==> src/rtl/alu_input_sequencer.sv <==
// alu_input_sequencer
// Front end for the 8-bit ALU select stage. Successive presses of the enter
// button load operand A, operand B and a 4-bit opcode from the switches.
// The ALU result is then captured into a held register for display.
// Completed operations are counted, and opcodes with no ALU function
// (4'hD, 4'hE) are flagged.
//
// Optional feature macro: ALU_CHAIN_EN
//   When defined, a press in SHOW copies the held result into operand A and
//   goes straight to LOAD_B, so that results chain into the next operation.
//   When undefined, a press in SHOW returns to LOAD_A and A is left as is.
module alu_input_sequencer (
    input  logic       clk,
    input  logic       reset,
    input  logic [7:0] sw,
    input  logic       enter,
    input  logic [7:0] alu_x,
    output logic [7:0] a_out,
    output logic [7:0] b_out,
    output logic [3:0] sel_out,
    output logic [7:0] result,
    output logic [2:0] stage,
    output logic       done,
    output logic       bad_op,
    output logic [7:0] op_count
);

    // State encodings are visible on the LEDs, so they are fixed values
    localparam logic [2:0] ST_LOAD_A  = 3'd0;
    localparam logic [2:0] ST_LOAD_B  = 3'd1;
    localparam logic [2:0] ST_LOAD_OP = 3'd2;
    localparam logic [2:0] ST_EXEC    = 3'd3;
    localparam logic [2:0] ST_SHOW    = 3'd4;

    logic [2:0] state_reg;
    logic [2:0] state_next;
    logic       enter_q_reg;
    logic       press;

    logic [7:0] a_reg;
    logic [7:0] b_reg;
    logic [3:0] sel_reg;
    logic [7:0] result_reg;
    logic       bad_op_reg;
    logic [7:0] op_count_reg;

    // A single rising edge of enter is one press, however long it is held
    assign press = enter & ~enter_q_reg;

    // Previous enter level, used for the rising-edge detector
    always_ff @(posedge clk) begin
        if (reset) begin
            enter_q_reg <= 1'b0;
        end else begin
            enter_q_reg <= enter;
        end
    end

    // State register
    always_ff @(posedge clk) begin
        if (reset) begin
            state_reg <= ST_LOAD_A;
        end else begin
            state_reg <= state_next;
        end
    end

    // Next-state logic: EXEC advances on its own; every other state waits for a press
    always_comb begin
        state_next = state_reg;
        case (state_reg)
            ST_LOAD_A:  if (press) state_next = ST_LOAD_B;
            ST_LOAD_B:  if (press) state_next = ST_LOAD_OP;
            ST_LOAD_OP: if (press) state_next = ST_EXEC;
            ST_EXEC:    state_next = ST_SHOW;
            ST_SHOW: begin
                if (press) begin
`ifdef ALU_CHAIN_EN
                    state_next = ST_LOAD_B;
`else
                    state_next = ST_LOAD_A;
`endif
                end
            end
            // Encodings 5-7 are never entered normally; recover to LOAD_A
            default:    state_next = ST_LOAD_A;
        endcase
    end

    // Output decode: done is a pure decode of SHOW, with no register of its own
    always_comb begin
        done  = (state_reg == ST_SHOW);
        stage = state_reg;
    end

    // Datapath registers: switches are sampled only on a press in the matching state
    always_ff @(posedge clk) begin
        if (reset) begin
            a_reg        <= 8'h00;
            b_reg        <= 8'h00;
            sel_reg      <= 4'h0;
            result_reg   <= 8'h00;
            bad_op_reg   <= 1'b0;
            op_count_reg <= 8'h00;
        end else begin
            case (state_reg)
                ST_LOAD_A: begin
                    if (press) a_reg <= sw;
                end
                ST_LOAD_B: begin
                    if (press) b_reg <= sw;
                end
                ST_LOAD_OP: begin
                    if (press) begin
                        sel_reg    <= sw[3:0];
                        bad_op_reg <= (sw[3:0] == 4'hD) || (sw[3:0] == 4'hE);
                    end
                end
                ST_EXEC: begin
                    // ALU has had a full cycle with stable a/b/select here
                    result_reg   <= alu_x;
                    op_count_reg <= op_count_reg + 8'd1;
                end
                ST_SHOW: begin
`ifdef ALU_CHAIN_EN
                    if (press) a_reg <= result_reg;
`endif
                end
                default: begin
                end
            endcase
        end
    end

    assign a_out    = a_reg;
    assign b_out    = b_reg;
    assign sel_out  = sel_reg;
    assign result   = result_reg;
    assign bad_op   = bad_op_reg;
    assign op_count = op_count_reg;

endmodule

==> config.mk <==
export PLATFORM = ihp-sg13g2
export DESIGN_NAME = alu_input_sequencer
export DESIGN_NICKNAME = d
export VERILOG_FILES = /design/src/rtl/alu_input_sequencer.sv
export SDC_FILE = /design/constraint.sdc
export NUM_CORES = 1
export LEC_CHECK = 0
export BUFFER_PORTS_ARGS = -buffer_cell sg13g2_buf_2
export CAP_MARGIN = 30
export CELL_PAD_IN_SITES_DETAIL_PLACEMENT = 1
export CELL_PAD_IN_SITES_GLOBAL_PLACEMENT = 1
export CORE_ASPECT_RATIO = 2
export CORE_UTILIZATION = 44
export DETAILED_ROUTE_END_ITERATION = 12
export GPL_TIMING_DRIVEN = 0
export PLACE_DENSITY_LB_ADDON = 0.1
export SYNTH_ARGS = -nofsm -noshare
export SYNTH_HDL_FRONTEND = slang
export SYNTH_SLANG_ARGS = --single-unit
==> constraint.sdc <==
create_clock -name clk -period 2.4 [get_ports clk]
set_input_delay 0.48 -clock clk [delete_from_list [all_inputs] [get_ports clk]]
set_output_delay 0.48 -clock clk [all_outputs]
set_load 0.02 [all_outputs]
==> results.toml, run 1 <==
[timing]
final.period_utilization = 0.567
worst_slew_pin_slew_ns = 0.392
final.hold.worst_slack_ns = 0.300
fin_tns_setup_ns = 0
timing.final.hold_violations = 0
max_clock_freq_mhz = 735
grt_setup_unrepaired = "no"
slew_viol_final = 0
worst_slack_ns = 1.04
timing.clock.skew_ns = 0.00473
setup_violation_total_in_the_final_timing_report = 0
relSlewSlack = 0.844
max_fanout_violation_count = 0
fin_crit_ns = 1.36

[worst_setup_path]
crit_arrival_ns = 1.47
path_class = "input port to flop"
peak_per_stage_delay_on_the_critical_path_ns = 0.33
slowest_stage = "nor4_2"
chain_of_cells_forming_the_critical_path = "buf_2, nand2b_2, nor4_2, buf_8, buf_1, nand2b_1, a21oi_1"
cp-end-kind = "flop"
worst_setup_path_start_kind = "input port"
critical_path_required_ns = 2.51
timing.critical_path.fanout_max = 8

[die]
start_util = 0.456
io_pins = 60
floorplan.die.height_um = 159
fp.coreArea_mm2 = 0.00743
placement_rows = 32
die_area_mm2 = 0.0154
taps = 0
fp.dieW_um = 97.0

[place]
pre_cts_ws_ns = 0.786
half_perimeter_wire_length_after_detailed_placement_um = 6040
post-place-cells = 295
gpl.final_weighted_congestion = 0.529
port_buffers = 58

[job]
timing.max_cap.violations = 0

[cells_and_area]
postLayoutCoreUtil = 0.596
drive_gt1_frac = 0.238
antenna-diode-count = 0
final_net_count = 325
fill_cells = 529
post_layout_nonfiller_instances = 311
synthToLayoutAreaGrowth_pct = 30.8

[outcome]
outcome = "finished, final reports clean"

[clocking]
clkTransAtPathRegs_ns = 0.05
clk-insertion-delay-late_ns = 0.23
ctsHtreeMaxLevel = 3
postCtsHoldBufs = 0
cts_tree = "done"
numCtsBuffers = 9
postCtsResizedCells = 0
clock_tree.buffer_depth = 2
cts_root_buffer = "buf_4"
postCtsSetupBuffers = 0
tritoncts_num_sinks = 41

[yosys]
synthTopCellsByArea = "dfrbpq_1, nand2_1, a21oi_1"
synth-seq-cells = 41
xor_xnor_cell_area_share_of_the_yosys_netlist = 0.0386
yosys.area.top_type_share = 0.593
synth-simple-area-share = 0.219
synthesis.yosys.warnings = 1
number_of_distinct_library_cells_after_synthesis = 23
synth-compound-area-share = 0.0750
synth_comb_area_leader = "simple AND/OR/NAND/NOR gates"
synth.area.mux_share = 0.0214
netlist_area_mm2 = 0.00339
synthesis.instances = 189
synth.yosys.seq_area_share = 0.593
synth_top_area_cell = "dfrbpq_1"
syn_avg_cell_area_um2 = 17.9

[grt]
grt_util_all_layers = 0.0720
largest_net_degree_at_the_start_of_global_routing = 9
grt_pass1_wl_um = 11400
grt_antenna_before_repair = 0
grt_overflow = 0
number_of_global_route_vias_before_repair = 1601

[drt]
drt-wirelength-per-cell_um = 23.7
remaining_drcs = 0
metal4RoutedLength_um = 59
detail_route.first_pass.iterations = 4
metal2Wirelength_um = 4670
drt.antenna.violating_nets = 0
detailroute.wirelength.metal3_um = 2640
dr_total_vias = 1476
drtIter0Drc = 61
totalWireLength_um = 7370
routed_via_density = 4.75

[worst_hold_path]
hold_path_class = "flop to flop"

[pwr]
p_per_area_mw_per_mm2 = 306
leakagePower_nw = 175
irDropWorstVdd_mv = 5.17
==> cell usage in the layout, fill, tap and decap left out, types with 2 or more instances in the layout <==
cell type  instances
nand3_1            2
mux2_1             4
nor4_1             2
nor2_1            15
xnor2_1            8
a21oi_1           28
buf_8              2
nor4_2             2
nor2b_1            5
inv_1             14
dfrbpq_1          41
tiehi             41
nor3_1             5
buf_4             11
nand2_1           35
nand2b_1          16
buf_1             16
buf_2             58
==> power by group <==
part	total, mW	internal (mW)	switching, mW
Combinational	0.0945	0.0401	0.0544
Clock	0.312	0.146	0.166
Sequential	0.950	0.943	0.00684
==> cells by family after synthesis <==
kind of cell,Yosys count
buf+inv,19
mux,4
other cells,1
flops,41
simple gates,87
compound gates,28
xor+xnor,9
==> cell type report <==
| type | count | area [µm²] | area share |
|---|---|---|---|
| multi-input combinational | 128 | 1200 | 0.271 |
| timing repair buffer | 66 | 584 | 0.132 |
| clock inverter | 7 | 38.1 | 0.00860 |
| sequential | 41 | 2010 | 0.453 |
| inverter | 7 | 38.1 | 0.00860 |
| clock buffer | 9 | 131 | 0.0295 |
| buffer | 12 | 134 | 0.0303 |
| tie | 41 | 298 | 0.0672 |
==> final timing paths <==
kind | startpoint | to | slack (ns) | cells after the start
setup / recovery | enter | b_out[7] | 1.04 | 7
hold / removal | result[1] | result[1] | 0.30 | 2
setup reg to reg | stage[0] | b_out[7] | 1.04 | 6
hold reg to reg | result[1] | result[1] | 0.30 | 2
==> stage by stage <==
stage,cell area [µm²],power [mW]
3_3_place_gp,4200,1.05
6_report,4430,1.36
3_5_place_dp,4260,1.06
2_1_floorplan,3680,1.02
5_1_grt,4430,1.41
4_1_cts,4430,1.37
==> synthesized netlist by cell type (all sizes together) <==
cell type	count
nor2	15
nor4	4
a21oi	28
dfrbpq	41
and3	1
xor2	1
xnor2	8
nand3	2
nor3	5
inv	7
tiehi	1
buf	12
nand2b	17
nand4	1
nor2b	5
mux2	4
nand2	35
or2	1
nand3b	1
==> metal layers <==
metal | vias up | part of all wire | track usage
Metal1 | 844 | - | -
Metal4 | 0 | 0.0080 | 0
Metal3 | 13 | 0.36 | 0.0893
Metal2 | 619 | 0.63 | 0.214
Metal5 | - | 0 | 0
==> critical path, delay by kind of cell <==
family | cells | cell delay [ns]
buf+inv | 3 | 0.41
compound gates | 1 | 0.05
simple gates | 3 | 0.54
No activity file was read; power rests on OpenSTA's default activity.
==> run 2: changes to the inputs <==
--- a/config.mk
+++ b/config.mk
@@ -10,7 +10,7 @@
 export CELL_PAD_IN_SITES_DETAIL_PLACEMENT = 1
 export CELL_PAD_IN_SITES_GLOBAL_PLACEMENT = 1
 export CORE_ASPECT_RATIO = 2
-export CORE_UTILIZATION = 44
+export CORE_UTILIZATION = 37
 export DETAILED_ROUTE_END_ITERATION = 12
 export GPL_TIMING_DRIVEN = 0
 export PLACE_DENSITY_LB_ADDON = 0.1
==> constraint.sdc (replaced) <==
create_clock -name clk -period 1.2 [get_ports clk]
set_input_delay 0.24 -clock clk [delete_from_list [all_inputs] [get_ports clk]]
set_output_delay 0.24 -clock clk [all_outputs]
set_load 0.02 [all_outputs]
==> run 2 against run 1 <==
Against the previous run: via count decreased by 0.20%; largest power group unchanged; critical path depth decreased by 1; cell area increased by 1.4%; global-route usage decreased by 1.0 points.
==> results.toml, run 2 (same netlist as run 1, synthesis figures left out) <==
[drt]
routed_via_density = 4.65
totalWireLength_um = 7320
drtIter0Drc = 56
dr_total_vias = 1473
remaining_drcs = 0
drt.antenna.violating_nets = 0
detail_route.first_pass.iterations = 4
drt-wirelength-per-cell_um = 23.1

[grt]
largest_net_degree_at_the_start_of_global_routing = 9
grt_overflow = 0
grt_util_all_layers = 0.0619
grt_pass1_wl_um = 11200
grt_antenna_before_repair = 0
number_of_global_route_vias_before_repair = 1681

[timing]
fin_crit_ns = 1.09
setup_violation_total_in_the_final_timing_report = 0
slew_viol_final = 0
timing.final.hold_violations = 0
relSlewSlack = 0.914
grt_setup_unrepaired = "no"
max_fanout_violation_count = 0
final.period_utilization = 0.908
worst_slew_pin_slew_ns = 0.216
max_clock_freq_mhz = 918
timing.clock.skew_ns = 0.00429

[die]
placement_rows = 35
fp.coreArea_mm2 = 0.00889
start_util = 0.381
taps = 0
io_pins = 60
floorplan.die.height_um = 170
die_area_mm2 = 0.0175
fp.dieW_um = 103

[place]
port_buffers = 58
half_perimeter_wire_length_after_detailed_placement_um = 5880
gpl.final_weighted_congestion = 0.515

[cells_and_area]
regArea_mm2 = 0.00201
drive_gt1_frac = 0.252
layout_commonest_cell = "buf_2"
antenna-diode-count = 0
fill_cells = 654
synthToLayoutAreaGrowth_pct = 32.6
most-common-layout-cells = "buf_2, tiehi, dfrbpq_1"
multi_input_comb_area_mm2 = 0.00120
final_net_count = 331
postLayoutCoreUtil = 0.505

[worst_setup_path]
worstReg2RegStart = "stage[0]"
peak_per_stage_delay_on_the_critical_path_ns = 0.27
path_class = "flop to flop"
crit_arrival_ns = 1.19
slowest_stage = "dfrbpq_1"
worst_r2r_path_depth = 6
worst_case_register_to_register_setup_slack_ns = 0.11
worst_r2r_endpoint = "b_out[0]"
cp-end-kind = "flop"
timing.critical_path.fanout_max = 8
worst_setup_path_start_kind = "flop"
critical_path_required_ns = 1.30
chain_of_cells_forming_the_critical_path = "inv_1, nor4_2, buf_8, buf_2, nand2_1, a21oi_1"

[worst_hold_path]
hold_path_startpoint = "alu_x[3]"
hold-path-endpoint = "result[3]"
min_delay_path_depth = 3
hold_path_class = "input port to flop"

[clocking]
clk-insertion-delay-late_ns = 0.23
tritoncts_num_sinks = 41
ctsHtreeMaxLevel = 3
cts_root_buffer = "buf_4"
numCtsBuffers = 9
clock_tree.buffer_depth = 2
cts_tree = "done"
clkTransAtPathRegs_ns = 0.05

[pwr]
net-switching-power_mw = 0.449
p_per_area_mw_per_mm2 = 604
combinationalPowerShare = 0.071
internal_power_mw = 2.26
final_power_mw = 2.71
pwr-share-clk = 0.228
switching_share = 0.166
irDropWorstVdd_mv = 10.5
seq_power_share = 0.700
leakagePower_nw = 260

[job]
timing.max_cap.violations = 0

[outcome]
outcome = "finished, final reports clean"
==> run 2: changes by cell type in the layout (fill, tap and decap cells not counted) <==
cell	change
buf_1	+1
dfrbpq_1	-1
dfrbpq_2	+1
buf_4	+1
buf_2	+4
==> run 2: worst max-delay path, delay by kind of cell, from the launching register on <==
kind / cells / cell delay, ns
flip-flops: 1 / 0.27
AO/OA/AOI/OAI: 1 / 0.08
buffers and inverters: 3 / 0.34
AND/OR/NAND/NOR: 2 / 0.28
==> run 2: cell type report <==
type                    count  area share
flip-flops and latches     41       0.448
repair buffers             72       0.143
inverters                   7     0.00848
clock inverters             7     0.00848
multi-input cells         128       0.267
plain buffers              12      0.0303
tie cells                  41      0.0663
clock buffers               9      0.0291
==> run 2: timing repair <==
action                                  CTS  global route
gates cloned                              0             0
endpoints found under the setup margin   15            12
hold buffers                              0             0
resized for setup                         1             4
pin swaps                                 2             1
setup buffers                             2             4
==> run 2: power by group through the flow <==
stage	logic (mW)	clock network, mW	registers, mW
6_report	0.193	0.620	1.90
2_1_floorplan	0.0913	0	1.94
3_3_place_gp	0.182	0	1.92
4_1_cts	0.192	0.642	1.90
3_5_place_dp	0.191	0	1.92
5_1_grt	0.215	0.699	1.90
==> run 2: how the worst max path moves through the flow <==
| stage | from | end | slack (ns) | cells past startpoint |
|---|---|---|---|---|
| after floorplan | stage[0] | b_out[7] | 0.18 | 5 |
| after global placement | enter | a_out[5] | 0.008 | 6 |
| after detailed placement | enter | a_out[6] | -0.23 | 7 |
| after CTS | enter_q_reg | a_out[3] | 0.03 | 6 |
| after global routing | stage[0] | sel_out[1] | 0.03 | 5 |
| final | stage[0] | b_out[0] | 0.11 | 6 |
==> run 2: stage by stage <==
step	setup slack (ns)	hold slack, ns	instances	area (µm²)	setup TNS, ns
floorplan	0.184	0.330	229	3680	0
global placement	0.00839	0.287	287	4200	0
detailed placement	-0.226	0.290	295	4260	-2.62
CTS	0.0286	0.168	313	4450	0
global route	0.0328	0.158	317	4490	0
finish	0.111	0.174	317	4490	0
==> run 2: per-layer routing <==
| metal | up-vias | global-route usage | routed length [µm] | part of all wire |
|---|---|---|---|---|
| Metal1 | 854 | - | - | - |
| Metal2 | 613 | 0.180 | 4520 | 0.62 |
| Metal3 | 6 | 0.0823 | 2790 | 0.38 |
| Metal4 | 0 | 0 | 10 | 0.0014 |
| Metal5 | - | 0 | 0 | 0 |
==> run 3: changes to the inputs <==
--- a/config.mk
+++ b/config.mk
@@ -5,12 +5,13 @@
 export SDC_FILE = /design/constraint.sdc
 export NUM_CORES = 1
 export LEC_CHECK = 0
+export ABC_AREA = 1
 export BUFFER_PORTS_ARGS = -buffer_cell sg13g2_buf_2
 export CAP_MARGIN = 30
 export CELL_PAD_IN_SITES_DETAIL_PLACEMENT = 1
 export CELL_PAD_IN_SITES_GLOBAL_PLACEMENT = 1
 export CORE_ASPECT_RATIO = 2
-export CORE_UTILIZATION = 37
+export CORE_UTILIZATION = 36
 export DETAILED_ROUTE_END_ITERATION = 12
 export GPL_TIMING_DRIVEN = 0
 export PLACE_DENSITY_LB_ADDON = 0.1
==> run 3 against run 2 <==
Against the previous run: maximum frequency up 1.0%; worst setup slack better by 0.011 ns; die area about the same; sequential share of layout area up 1.2 points; cell area down 2.5%; largest cell class unchanged; highest routed layer unchanged.
==> results.toml, run 3 <==
[place]
port_buffers = 59
half_perimeter_wire_length_after_detailed_placement_um = 5870
gpl.final_weighted_congestion = 0.496

[die]
placement_rows = 35
taps = 0
fp.coreArea_mm2 = 0.00889
floorplan.die.height_um = 170
io_pins = 60
die_area_mm2 = 0.0175
fp.dieW_um = 103
start_util = 0.371

[grt]
grt_overflow = 0
gr-max-usage-layer = "Metal2"
grt_pass1_wl_um = 11300
largest_net_degree_at_the_start_of_global_routing = 9
grt_antenna_before_repair = 0
grtUsagemetal3 = 0.0771
grt_util_all_layers = 0.0621
grt_util_metal2 = 0.188
number_of_global_route_vias_before_repair = 1657
metal4_usage = 0

[yosys]
dominantRegCellSynth = "dfrbpq_1"
synth.yosys.seq_area_share = 0.610
synthTopCellsByArea = "dfrbpq_1, a21oi_1, o21ai_1"
netlist_area_mm2 = 0.00329
commonest_cells_in_the_netlist = "dfrbpq_1, inv_1, a21oi_1"
synth_most_common_cell = "dfrbpq_1"
syn_avg_cell_area_um2 = 17.3
synthesis.instances = 191
synth-seq-cells = 41
synth_top_area_cell = "dfrbpq_1"
number_of_distinct_library_cells_after_synthesis = 24
synthesis.yosys.warnings = 1
yosys.area.top_type_share = 0.610

[pwr]
leakagePower_nw = 270
irDropWorstVdd_mv = 4.92
internal_power_mw = 2.29
seq_power_share = 0.697
final_power_mw = 2.77
combinationalPowerShare = 0.079
net-switching-power_mw = 0.480
p_per_area_mw_per_mm2 = 632
pwr-share-clk = 0.224
switching_share = 0.173

[clocking]
clock_tree.buffer_depth = 2
clkTransAtPathRegs_ns = 0.05
cts_tree = "done"
ctsHtreeMaxLevel = 3
tritoncts_num_sinks = 41
clk-insertion-delay-late_ns = 0.23
numCtsBuffers = 9
cts_root_buffer = "buf_4"

[worst_setup_path]
crit_arrival_ns = 1.19
worst_case_register_to_register_setup_slack_ns = 0.12
crit_path_max_delay_family = "buffers and inverters"
cp-end-kind = "flop"
slowest_stage = "dfrbpq_2"
path_class = "flop to flop"
peak_per_stage_delay_on_the_critical_path_ns = 0.22
timing.critical_path.fanout_max = 8
chain_of_cells_forming_the_critical_path = "nand3_1, buf_4, buf_2, buf_4, buf_2, o21ai_1, a21oi_1"
critical_path_required_ns = 1.31
critical_path.n_buffers_inverters = 4
worst_setup_path_start_kind = "flop"

[cells_and_area]
regArea_mm2 = 0.00201
multi_input_comb_area_um2 = 971
layout_commonest_cell = "buf_2"
most-common-layout-cells = "buf_2, inv_1, tiehi"
final_net_count = 331
synthToLayoutAreaGrowth_pct = 32.9
antenna-diode-count = 0
drive_gt1_frac = 0.287
postLayoutCoreUtil = 0.493
fill_cells = 655

[drt]
dr_total_vias = 1561
drt.antenna.violating_nets = 0
remaining_drcs = 0
drt-wirelength-per-cell_um = 22.8
routed_via_density = 4.92
drtIter0Drc = 77
detail_route.first_pass.iterations = 4
totalWireLength_um = 7240

[timing]
max_clock_freq_mhz = 927
setup_violation_total_in_the_final_timing_report = 0
grt_setup_unrepaired = "yes"
fin_crit_ns = 1.08
timing.final.hold_violations = 0
timing.clock.skew_ns = 0.00470
relSlewSlack = 0.922
worst_slew_pin_slew_ns = 0.194
final.period_utilization = 0.898
max_fanout_violation_count = 0
fin_tns_setup_ns = 0
slew_viol_final = 0

[job]
timing.max_cap.violations = 0

[worst_hold_path]
hold_path_class = "input port to flop"

[outcome]
outcome = "finished, final reports clean"
## run 3: power by group through the flow
| stage | registers [mW] | clock network [mW] | logic, mW |
|---|---|---|---|
| 3_3_place_gp | 1.95 | 0 | 0.212 |
| 3_5_place_dp | 1.95 | 0 | 0.220 |
| 5_1_grt | 1.93 | 0.704 | 0.248 |
| 6_report | 1.93 | 0.620 | 0.220 |
| 4_1_cts | 1.93 | 0.647 | 0.222 |
| 2_1_floorplan | 1.98 | 0 | 0.0923 |
## run 3: cell type report
class	instances	area share
clock buffers	9	0.0298
flip-flops and latches	41	0.460
plain buffers	9	0.0257
multi-input cells	105	0.222
clock inverters	7	0.00870
tie cells	41	0.0679
repair buffers	70	0.142
inverters	35	0.0447
## run 3: stage by stage
stage,instances,setup WS [ns],hold slack [ns],area (µm²)
floorplan,231,0.253,0.299,3590
global placement,290,0.147,0.275,4120
detailed placement,299,-0.127,0.279,4190
CTS,317,0.0519,0.132,4370
global route,317,-0.00625,0.132,4380
finish,317,0.122,0.154,4380
## run 3: final timing paths
| path | cells past startpoint | end | startpoint |
|---|---|---|---|
| setup / recovery | 7 | result[7] | stage[1] |
| hold / removal | 2 | op_count[0] | reset |
| setup reg to reg | 7 | result[7] | stage[1] |
| hold reg to reg | 2 | a_out[5] | a_out[5] |
## run 3: kinds of logic (layout without fill, tap and decap cells)
kind of cell    Yosys count  count (layout)  synth area share
compound gates           62              62             0.171
buf+inv                  44             130            0.0936
flops                    41              41             0.610
other cells               1              41           0.00220
simple gates             43              43             0.124
## run 3: what timing repair did
item,4_1_cts,5_1_grt
hold buffers,0,0
cloned,0,0
pin swaps,2,1
endpoints found under the setup margin,9,4
setup buffers,2,0
resized for setup,2,4
## run 3: worst register-to-register path: cells and delay by family, from the launching register on
| family | cells | stage delay [ns] |
|---|---|---|
| flip-flops | 1 | 0.22 |
| AO/OA/AOI/OAI | 2 | 0.15 |
| buffers and inverters | 4 | 0.45 |
| AND/OR/NAND/NOR | 1 | 0.13 |
## run 3: metal layers
| metal | routed length, µm | up-vias |
|---|---|---|
| Metal5 | 0 | - |
| Metal4 | 139 | 0 |
| Metal3 | 2600 | 22 |
| Metal2 | 4500 | 678 |
| Metal1 | - | 861 |
